$ cat config.mk
export PLATFORM = ihp-sg13g2
export DESIGN_NAME = hazard_scheduler
export DESIGN_NICKNAME = d
export VERILOG_FILES = /design/src/rtl/hazard_scheduler.sv
export SDC_FILE = /design/constraint.sdc
export NUM_CORES = 1
export LEC_CHECK = 0
export BUFFER_PORTS_ARGS = -buffer_cell sg13g2_buf_2
export CELL_PAD_IN_SITES_DETAIL_PLACEMENT = 0
export CELL_PAD_IN_SITES_GLOBAL_PLACEMENT = 1
export CORE_UTILIZATION = 33
export CTS_CLUSTER_DIAMETER = 30
export DETAILED_ROUTE_END_ITERATION = 10
export PLACE_DENSITY = 0.73
export REMOVE_ABC_BUFFERS = 1
export SYNTH_ARGS = -nofsm -noshare
export SYNTH_HDL_FRONTEND = slang
export SYNTH_SLANG_ARGS = --single-unit
$ cat constraint.sdc
create_clock -name clk -period 3.16 [get_ports clk]
set_input_delay 0.632 -clock clk [delete_from_list [all_inputs] [get_ports clk]]
set_output_delay 0.632 -clock clk [all_outputs]
set_load 0.01 [all_outputs]
$ cat src/rtl/hazard_scheduler.sv
// Pipeline hazard unit: operand forwarding, load-use stalls, branch flushes and
// a data-memory wait freeze with a sticky timeout.
module hazard_scheduler #(
    parameter int TIMEOUT_CYC = 15
) (
    input  logic        clk,
    input  logic        reset,
    input  logic [4:0]  Rs1D,
    input  logic [4:0]  Rs2D,
    input  logic [4:0]  Rs1E,
    input  logic [4:0]  Rs2E,
    input  logic [4:0]  RdE,
    input  logic [4:0]  RdM,
    input  logic [4:0]  RdW,
    input  logic        RegWriteM,
    input  logic        RegWriteW,
    input  logic        ResultSrcE0,
    input  logic        PCSrcE,
    input  logic        MemReqM,
    input  logic        MemAckM,
    output logic        StallF,
    output logic        StallD,
    output logic        StallE,
    output logic        StallM,
    output logic        FlushD,
    output logic        FlushE,
    output logic [1:0]  ForwardAE,
    output logic [1:0]  ForwardBE,
    output logic        MemTimeout,
    output logic [15:0] StallCount
);

    typedef enum logic [1:0] {
        S_RUN,
        S_MEMWAIT,
        S_TIMEOUT
    } state_t;

    localparam logic [7:0] LP_LAST_WAIT = 8'(TIMEOUT_CYC - 1);

    state_t      r_state;
    state_t      w_next_state;
    logic [7:0]  r_wait_cnt;
    logic [7:0]  w_next_wait_cnt;
    logic [15:0] r_stall_cnt;
    logic        w_freeze;
    logic        w_lduse;

    // Writeback is the older source, so Memory takes priority when both match.
    always_comb begin
        ForwardAE = 2'b00;
        if (RegWriteM && (RdM != 5'd0) && (RdM == Rs1E))
            ForwardAE = 2'b10;
        else if (RegWriteW && (RdW != 5'd0) && (RdW == Rs1E))
            ForwardAE = 2'b01;
    end

    always_comb begin
        ForwardBE = 2'b00;
        if (RegWriteM && (RdM != 5'd0) && (RdM == Rs2E))
            ForwardBE = 2'b10;
        else if (RegWriteW && (RdW != 5'd0) && (RdW == Rs2E))
            ForwardBE = 2'b01;
    end

    assign w_lduse  = ResultSrcE0 && (RdE != 5'd0) && ((RdE == Rs1D) || (RdE == Rs2D));

    // MEMWAIT ignores MemReqM: a request withdrawn before its ack still holds the freeze.
    assign w_freeze = ((r_state == S_RUN) && MemReqM && !MemAckM)
                   || ((r_state == S_MEMWAIT) && !MemAckM)
                   || (r_state == S_TIMEOUT);

    // NOTE: sequential state uses non-blocking assignments so every register
    // samples the pre-edge values of the others.
    always_ff @(posedge clk or posedge reset) begin
        if (reset) begin
            r_state    <= S_RUN;
            r_wait_cnt <= 8'd0;
        end else begin
            r_state    <= w_next_state;
            r_wait_cnt <= w_next_wait_cnt;
        end
    end

    // NOTE: defaults at the top of every always_comb keep each path assigned,
    // so no latch is inferred.
    always_comb begin
        w_next_state    = r_state;
        w_next_wait_cnt = r_wait_cnt;
        case (r_state)
            S_RUN: begin
                if (MemReqM && !MemAckM) begin
                    w_next_state    = S_MEMWAIT;
                    w_next_wait_cnt = 8'd1;
                end else begin
                    w_next_wait_cnt = 8'd0;
                end
            end
            S_MEMWAIT: begin
                if (MemAckM) begin
                    w_next_state    = S_RUN;
                    w_next_wait_cnt = 8'd0;
                end else if (r_wait_cnt == LP_LAST_WAIT) begin
                    w_next_state    = S_TIMEOUT;
                end else begin
                    w_next_wait_cnt = r_wait_cnt + 8'd1;
                end
            end
            S_TIMEOUT: w_next_state = S_TIMEOUT;
            default: begin
                w_next_state    = S_RUN;
                w_next_wait_cnt = 8'd0;
            end
        endcase
    end

    // Freeze dominates, then a taken branch, then load-use.
    always_comb begin
        StallF = 1'b0;
        StallD = 1'b0;
        StallE = 1'b0;
        StallM = 1'b0;
        FlushD = 1'b0;
        FlushE = 1'b0;
        if (w_freeze) begin
            StallF = 1'b1;
            StallD = 1'b1;
            StallE = 1'b1;
            StallM = 1'b1;
        end else if (PCSrcE) begin
            FlushD = 1'b1;
            FlushE = 1'b1;
        end else if (w_lduse) begin
            StallF = 1'b1;
            StallD = 1'b1;
            FlushE = 1'b1;
        end
    end

    assign MemTimeout = (r_state == S_TIMEOUT);

    always_ff @(posedge clk or posedge reset) begin
        if (reset)
            r_stall_cnt <= 16'd0;
        else if (StallF && (r_stall_cnt != 16'hFFFF))
            r_stall_cnt <= r_stall_cnt + 16'd1;
    end

    assign StallCount = r_stall_cnt;

endmodule

==> metrics.txt, run 1 <==
VDD IR-drop max=around 0.0017 V; Reg2Reg Depth=7; initial antenna violation count=0; fin crit share=about two thirds; DRC Markers=0; clk buf depth=2; Critical Setup Path Class=in -> out; Routed WL per cell=24.30 um; vias in the first global route=1,562; Mapped Area=2950 um2; register area=between 1000 and 1500 um2; standard-cell rows=24; Layout Utilization=a little over two fifths; setup ws final=1.062 ns; final setup fails=0; Worst setup EP type=output port; HPWL Detailed=a little over 5000 um; fill cell count=535; sequential area share after synthesis=43.17%; final wirelength=between 6000 and 7000 um; Rel. slew slack=88.18%; via/cell ratio=around 5.6; Area Overhead vs Synth=23.43%; Congestion Overflow GR=0; R2R Path Start=r_state[0]; CP startpoint kind=input pin; diode count=0; Period minus WS final=around 2.1 ns; clock skew=0.004468 ns; Clock Tree Root=buf_4; core area=8535 um2; setup_tns=0 ns; reg2reg setup slack=1.74 ns; WHS Path Cells=1; unrepaired setup endpoints after global routing=no; non-filler cells, final=about 250; Mapped Cells=174; Layout Nets=about 300; PwrDens=215.6 nW/um2; I/O Pins=70; die area=16,780 um2; status=finished, final reports clean; TritonCTS clock tree=built; Pleak=0.3221 uW; r2r endpoint=StallCount[14]; largest cells by area after synthesis=dfrbpq_1, xor2_1, xnor2_1, nand4_1, nand3_1; setup bufs post-CTS=0; largest area contributor in the netlist=dfrbpq_1; H-tree levels=2; Num CTS Buffers=5; pre-CTS setup slack=about 1.1 ns; commonest cells in the synthesized netlist=xor2_1, dfrbpq_1, xnor2_1; Worst Hold End=StallCount[13]; CP required=2.53 ns; area of the multi-input gates=1582 um2; Worst Hold Class=reg -> reg; aggregate global-route resource usage=5.037%; latest clock arrival within the worst-skew pair=0.20 ns; CP arrival=between 1 and 1.5 ns; # resized after CTS=0; top-count cell post-synth=xor2_1; CTS Sinks=26; hold_buf cts=0; Initial Utilization=34.57%; Final Max Slew Viols=0; placed cell count=~240; first-pass GRT wire length=9288 um; top cell type's share of synthesized area=43.17%; Synth Warn #=1; Post-synth top flop=dfrbpq_1; largest net degree at the start of global routing=9; max-cap violations=0; PortBufs=69; Routability Congestion=0.5755; Mean Syn Cell Area=16.96 um2; flops & latches, synth=26; max-fanout violation count=0; Max Clock Freq=around 0.48 GHz; crit-path max FO=3; WHS=0.2934 ns; post-route ant nets=0; share of cells above drive strength 1=approximately 31%; worst setup path start=RdM[2]; Hold Fails Final Rpt=0; CTS clk-pin slew, worst paths=0.04 ns; worst-margin pin slew=just under 0.3 ns; routed via count=1,410; tap cells=0; Die Height=129.6 um; Die W=between 100 and 150 um; DRT Pass-1 Iters=4; Iter 0 DRT Violations=46; Hold Path Origin=StallCount[13]; count of different cell masters after synthesis=29
[per-layer routing]
layer | global-route usage, % | wire length (um) | vias up
Metal3 | 9.504 | 3234 | 8
Metal1 | - | - | 772
Metal5 | 0 | 0 | -
Metal2 | 10.72 | 2843 | 630
Metal4 | 0 | 21 | 0
[how the worst max path moves through the flow]
stage                   endpoint  slack (ns)  depth (start not counted)
finish              ForwardAE[0]        1.06                          6
detailed placement  ForwardAE[0]        1.09                          6
CTS                 ForwardAE[0]        1.09                          6
global route        ForwardAE[0]        1.02                          6
floorplan                 StallD        1.07                          4
global placement    ForwardAE[0]        1.09                          6
[sequential cells by signal (all words and copies together) (netlist names)]
name / cells
StallCount: 16
r_wait_cnt: 8
r_state: 2
[cell families after synthesis]
| logic type | share of synthesized area (%) |
|---|---|
| multiplexers | 0.6150 |
| AO/OA/AOI/OAI | 3.566 |
| flip-flops | 43.17 |
| XOR/XNOR | 24.60 |
| AND/OR/NAND/NOR | 24.85 |
| buffers and inverters | 3.198 |
[power by group]
group / switching, uW / internal (uW) / total (uW)
registers: 26.9 / 493 / 520
clock network: 69.9 / 60.4 / 131
logic: 62.3 / 72.6 / 135
total: 159 / 626 / 785
[stage by stage]
step / instance area [um2] / total power (uW)
floorplan: 2889 / 586.3
global placement: 3558 / 660.7
detailed placement: 3558 / 661.7
CTS: 3642 / 790.3
global route: 3642 / 816.6
finish: 3642 / 785.2
[placed cells by master (no fill, tap or decap), drive strengths merged, types with 6 or more instances in the layout]
cell and instances:
or4 6, dfrbpq 26, and2 8, xnor2 20, xor2 30, nand2 6
nand4 11, inv 8, nand3 13, buf 80, o21ai 7, nor2 14
[final cells by class]
| type | count | area share, % |
|---|---|---|
| Sequential cell | 26 | 34.98 |
| Inverter | 6 | 0.8969 |
| Clock inverter | 2 | 0.2990 |
| Timing Repair Buffer | 75 | 18.39 |
| Multi-Input combinational cell | 137 | 43.45 |
| Clock buffer | 5 | 1.993 |
[critical path, cell delays in order]
cell	delay [ns]
buf_2	0.08
or4_1	0.21
o21ai_1	0.12
nor4_1	0.10
nor4_1	0.19
buf_2	0.13
Note: power is estimated with default switching activity, not from simulation.
==> run 2: changes to the inputs <==
==> constraint.sdc (replaced) <==
create_clock -name clk -period 2.06 [get_ports clk]
set_input_delay 0.412 -clock clk [delete_from_list [all_inputs] [get_ports clk]]
set_output_delay 0.412 -clock clk [all_outputs]
set_load 0.01 [all_outputs]
==> run 2 against run 1 <==
  * Die area did not move
  * Register-to-register slack got worse by 1.1 ns
  * Highest routed layer unchanged
  * Cell area unchanged
  * Critical path type unchanged
  * Power rose by 52%
  * Sequential power rose by 53%
  * Final cell count stayed put
  * Clock skew grew 0.0015 ns
  * Combinational power up 53%
  * Clock-buffer cell count stayed put
  * Sequential share of layout area did not move
  * Clock power is 49% higher
  * Flip-flop and latch count is the same
==> metrics.txt, run 2 (synthesized netlist as in run 1, its figures left out) <==
Initial Utilization=34.57% (unchanged); PwrDens=328.2 nW/um2 (+52%); Switching Share=19.63% (-0.64 points); share of cells above drive strength 1=30.68% (unchanged); H-tree levels=2 (unchanged); Pint=960.1 uW (+53%); CTS clk-pin slew, worst paths=0.05 ns (about the same); switching power=234.6 uW (+47%); aggregate global-route resource usage=5.080% (+0.044 points); most frequent CP cell=buf_2; PortBufs=69 (unchanged); Clock Tree Root=buf_4; DRT Pass-1 Iters=4 (unchanged); TritonCTS clock tree=built; worst-margin pin slew=0.3384 ns (+0.04199 ns); Final Max Slew Viols=0 (unchanged); Critical Setup Path Class=in -> out; Worst setup EP type=output port; most common cell after layout, fill and taps aside=buf_2; Area Overhead vs Synth=23.43% (unchanged); clock skew=0.005949 ns (+0.001481 ns); Buf/Inv on CP=2 (unchanged); fin crit share=approximately 83%; Die Height=129.6 um (unchanged); Iter 0 DRT Violations=23 (-50%); HPWL Detailed=5090 um (about the same); Routability Congestion=0.5752 (about the same); cells traversed along the worst timing path=buf_2, xor2_1, nor3_1, a22oi_1, o21ai_1, buf_2; non-filler cells, final=251 (unchanged); first-pass GRT wire length=9388 um (+1.1%); pre-CTS setup slack=0.2456 ns (-0.8485 ns); clk buf depth=2 (unchanged); part of the power in the clock network=16.3% (-0.3 points); via/cell ratio=5.502 (-2.1%); Metal4 wire length=39 um (+86%); DR WL Metal3=3181 um (-1.6%); initial antenna violation count=0 (unchanged); slowest stage cell, crit path=o21ai_1; crit-path max FO=7 (+4); Pleak=0.3245 uW (+0.74%); standard-cell rows=24 (unchanged); final wirelength=5968 um (-2.1%); I/O Pins=70 (unchanged); unrepaired setup endpoints after global routing=no; tap cells=0 (unchanged); setup bufs post-CTS=0 (unchanged); CTS Sinks=26 (unchanged); Comb pwr share=17.3% (about the same); setup_tns=0 ns (unchanged); CP required=1.65 ns (-0.88 ns); CP startpoint kind=input pin; status=finished, final reports clean; final setup fails=0 (unchanged); Die W=129.6 um (unchanged); core area=8535 um2 (unchanged); critical path's top delay family=compound AO/OA/AOI/OAI gates; CP peak stage delay=0.31 ns (+0.10 ns); setup ws final=0.3515 ns (-0.7103 ns); # resized after CTS=0 (unchanged); Num CTS Buffers=5 (unchanged); vias in the first global route=1,525 (-2.4%); Rel. slew slack=86.50% (-1.7 points); Metal2 WL=2748 um (-3.3%); Worst Hold Class=reg -> reg; max reg flops=16 (unchanged); DRC Markers=0 (unchanged); largest net degree at the start of global routing=9 (unchanged); max-cap violations=0 (unchanged); routed via count=1,381 (-2.1%); Layout Nets=294 (unchanged); Hold Fails Final Rpt=0 (unchanged); hold_buf cts=0 (unchanged); latest clock arrival within the worst-skew pair=0.19 ns (about the same); placed cell count=244 (unchanged); Routed WL per cell=23.78 um (-2.1%); VDD IR-drop max=0.002574 V (+55%); CP arrival=1.30 ns (-0.17 ns); Max Clock Freq=0.5853 GHz; max-fanout violation count=0 (unchanged); post-route ant nets=0 (unchanged); most frequent cells in the layout=buf_2, xor2_1, dfrbpq_1; Flop pwr share=66.4% (+0.2 points); diode count=0 (unchanged); Congestion Overflow GR=0 (unchanged); Period minus WS final=approximately 1.7 ns; die area=16,780 um2 (unchanged)
-- run 2: cell counts in the layout (fill, tap and decap cells not counted) --
Identical to the previous run, type by type.
-- run 2: layer usage --
| metal | GRT usage (%) | up-vias | part of all wire (%) |
|---|---|---|---|
| Metal1 | - | 777 | - |
| Metal2 | 10.95 | 596 | 46 |
| Metal3 | 9.482 | 8 | 53 |
| Metal4 | 0 | 0 | 0.65 |
| Metal5 | 0 | - | 0 |
-- run 2: cell type report --
type / instances / area (um2)
Fill cell: 528 / 4893
Timing Repair Buffer: 75 / 669.5
Inverter: 6 / 32.66
Multi-Input combinational cell: 137 / 1582
Clock buffer: 5 / 72.58
Sequential cell: 26 / 1274
Clock inverter: 2 / 10.89
-- run 2: through the flow --
step	utilization, %	hold WS [ns]	area [um2]	power, uW
2_1_floorplan	-	0.2940	2889	899.4
3_3_place_gp	41.69	0.2797	3558	1012
3_5_place_dp	41.69	0.2826	3558	1014
4_1_cts	42.67	0.2986	3642	1209
5_1_grt	42.67	0.3172	3642	1249
6_report	42.67	0.2953	3642	1195
-- run 2: path summary, 6_finish.rpt --
kind                             endpoint      startpoint  cells after the start  slack [ns]
max reg2reg                 StallCount[0]   StallCount[0]                      7        0.65
max                                StallF          RdE[0]                      6        0.35
min                        StallCount[13]  StallCount[13]                      1        0.30
min reg2reg                StallCount[13]  StallCount[13]                      1        0.30
max in group asynchronous   r_wait_cnt[1]           reset                      3        1.26
min in group asynchronous   r_wait_cnt[5]           reset                      2        0.51
-- run 2: power by group through the flow --
stage | combinational [uW] | sequential (uW) | clock [uW]
finish | 206 | 794 | 195
global route | 229 | 800 | 220
CTS | 212 | 794 | 202
detailed placement | 211 | 804 | 0
global placement | 208 | 804 | 0
floorplan | 93.7 | 806 | 0
==> run 3: changes to the inputs <==
--- a/config.mk
+++ b/config.mk
@@ -11,7 +11,7 @@
 export CORE_UTILIZATION = 33
 export CTS_CLUSTER_DIAMETER = 30
 export DETAILED_ROUTE_END_ITERATION = 10
-export PLACE_DENSITY = 0.73
+export PLACE_DENSITY = 0.76
 export REMOVE_ABC_BUFFERS = 1
 export SYNTH_ARGS = -nofsm -noshare
 export SYNTH_HDL_FRONTEND = slang
==> constraint.sdc (replaced) <==
create_clock -name clk -period 1.45 [get_ports clk]
set_input_delay 0.29 -clock clk [delete_from_list [all_inputs] [get_ports clk]]
set_output_delay 0.29 -clock clk [all_outputs]
set_load 0.01 [all_outputs]
==> run 3 against run 2 <==
  * Sequential power rose by 42%
  * Die area did not move
  * Power rose by 45%
  * Clock skew rose by 0.0022 ns
  * Sequential share of layout area fell by 1.8 points
  * Largest cell class unchanged
==> metrics.txt, run 3 (synthesized netlist as in run 1, its figures left out) <==
vias in the first global route=1,558 (+2.2%); CP startpoint kind=input pin; Num CTS Buffers=5 (unchanged); Buf/Inv on CP=2 (unchanged); PortBufs=69 (unchanged); Metal4 wire length=0 um (-100%); final wirelength=6142 um (+2.9%); routed via count=1,380 (-0.072%); die area=16,780 um2 (unchanged); Worst path depth=6 (unchanged); most frequent cells in the layout=buf_2, xor2_1, dfrbpq_1; Die Height=129.6 um (unchanged); Iter 0 DRT Violations=39 (+70%); max reg flops=16 (unchanged); Die W=129.6 um (unchanged); Final Max Slew Viols=0 (unchanged); Routed WL per cell=23.90 um (+0.51%); DR WL Metal3=3129 um (-1.6%); max-cap violations=0 (unchanged); Overall Power=1735 uW (+45%); worst-margin pin slew=0.2903 ns (-0.04808 ns); DRC Markers=0 (unchanged); setup ws final=0.06340 ns (-0.2881 ns); Congestion Overflow GR=0 (unchanged); PwrDens=452.6 nW/um2 (+38%); Initial Utilization=34.57% (unchanged); Routability Congestion=0.5830 (+1.4%); Clock Tree Root=buf_4; share of cells above drive strength 1=31.52% (+0.84 points); DRT Pass-1 Iters=4 (unchanged); clk buf depth=2 (unchanged); I/O Pins=70 (unchanged); fin crit share=95.63%; Rel. slew slack=88.42% (+1.9 points); tap cells=0 (unchanged); critical path's top delay family=simple AND/OR/NAND/NOR gates; diode count=0 (unchanged); Worst Hold Class=reg -> reg; max-fanout violation count=0 (unchanged); standard-cell rows=24 (unchanged); Hold Fails Final Rpt=0 (unchanged); VDD IR-drop max=0.002660 V (+3.4%); CTS clk-pin slew, worst paths=0.04 ns (about the same); latest clock arrival within the worst-skew pair=0.20 ns (about the same); Period minus WS final=1.387 ns; CTS Sinks=26 (unchanged); TritonCTS clock tree=built; largest net degree at the start of global routing=9 (unchanged); reg2reg setup slack=0.14 ns (-0.51 ns); Critical Setup Path Class=in -> out; cells traversed along the worst timing path=buf_2, or4_1, o21ai_1, nor4_1, nor4_1, buf_2; CP required=1.16 ns (-0.49 ns); initial antenna violation count=0 (unchanged); clock skew=0.008131 ns (+0.002182 ns); R2R Path Start=StallCount[0]; worst setup path start=RdM[2]; hold_buf cts=0 (unchanged); final setup fails=0 (unchanged); slowest stage cell, crit path=or4_1; aggregate global-route resource usage=5.124% (+0.044 points); crit path capture=ForwardBE[0]; most common cell after layout, fill and taps aside=buf_2; core area=8535 um2 (unchanged); r2r endpoint=StallCount[10]; via/cell ratio=5.370 (-2.4%); Pleak=0.3121 uW (-3.8%); CP arrival=1.10 ns (-0.20 ns); CP peak stage delay=0.21 ns (-0.10 ns); pre-CTS setup slack=0.002868 ns (-0.2427 ns); Worst setup EP type=output port; crit-path max FO=3 (-4); Layout Nets=300 (+2.0%); status=finished, final reports clean; post-route ant nets=0 (unchanged); H-tree levels=2 (unchanged); Metal2 WL=3013 um (+9.6%); Area Overhead vs Synth=29.95%; HPWL Detailed=5167 um (+1.5%); Max Clock Freq=0.7212 GHz; first-pass GRT wire length=9460 um (+0.77%); Reg2Reg Depth=6 (-1)
==> run 3: changes by cell type in the layout (fill, tap and decap cells not counted) <==
cell,change
buf_8,+7
buf_2,-5
buf_1,+3
buf_16,+1
nand2b_1,-1
nand2b_2,+1
==> run 3: routing by layer <==
metal / vias up / part of all wire, % / GRT usage [%]
Metal3: 0 / 51 / 9.373
Metal4: 0 / 0 / 0
Metal1: 787 / - / -
Metal2: 593 / 49 / 11.30
Metal5: - / 0 / 0
==> run 3: area by class of cell <==
class,count,area (um2)
clock buffers,5,72.58
clock inverters,2,10.89
fillers,542,4701
inverters,6,32.66
multi-input cells,137,1588
flip-flops and latches,26,1274
repair buffers,81,856.4
==> run 3: report_power, final <==
group          internal (uW)  total (uW)  switching, uW
Combinational            187         326            140
Sequential              1070        1130           54.8
Clock                    132         280            148
==> run 3: worst reg2reg max path, stage delays in order, from the launching register on <==
cell and delay, ns:
dfrbpq_1 0.22, and2_2 0.13, and3_1 0.15, and3_2 0.19, and4_2 0.23, nand4_1 0.15
xnor2_1 0.12
==> run 3: how the worst min path moves through the flow <==
stage	startpoint	endpoint	slack (ns)	cells after the start
5_1_grt	MemAckM	r_state[0]	0.31	4
4_1_cts	StallCount[11]	StallCount[11]	0.30	1
6_report	StallCount[12]	StallCount[12]	0.29	1
3_3_place_gp	StallCount[11]	StallCount[11]	0.28	1
3_5_place_dp	StallCount[12]	StallCount[12]	0.28	1
2_1_floorplan	StallCount[11]	StallCount[11]	0.29	1
==> run 3: stage by stage <==
step,setup TNS [ns],hold WS (ns),std cells,area [um2],utilization [%]
3_5_place_dp,0,0.2834,247,3629,42.52
4_1_cts,0,0.2967,254,3712,43.49
3_3_place_gp,0,0.2777,247,3629,42.52
2_1_floorplan,-2.122,0.2940,169,2889,-
5_1_grt,-0.006785,0.3078,257,3834,44.92
6_report,0,0.2916,257,3834,44.92
==> run 3: what timing repair did <==
item	4_1_cts	5_1_grt
endpoints found under the setup margin	0	3
endpoints found under the hold margin	0	0
resized for setup	0	7
setup buffers	0	3
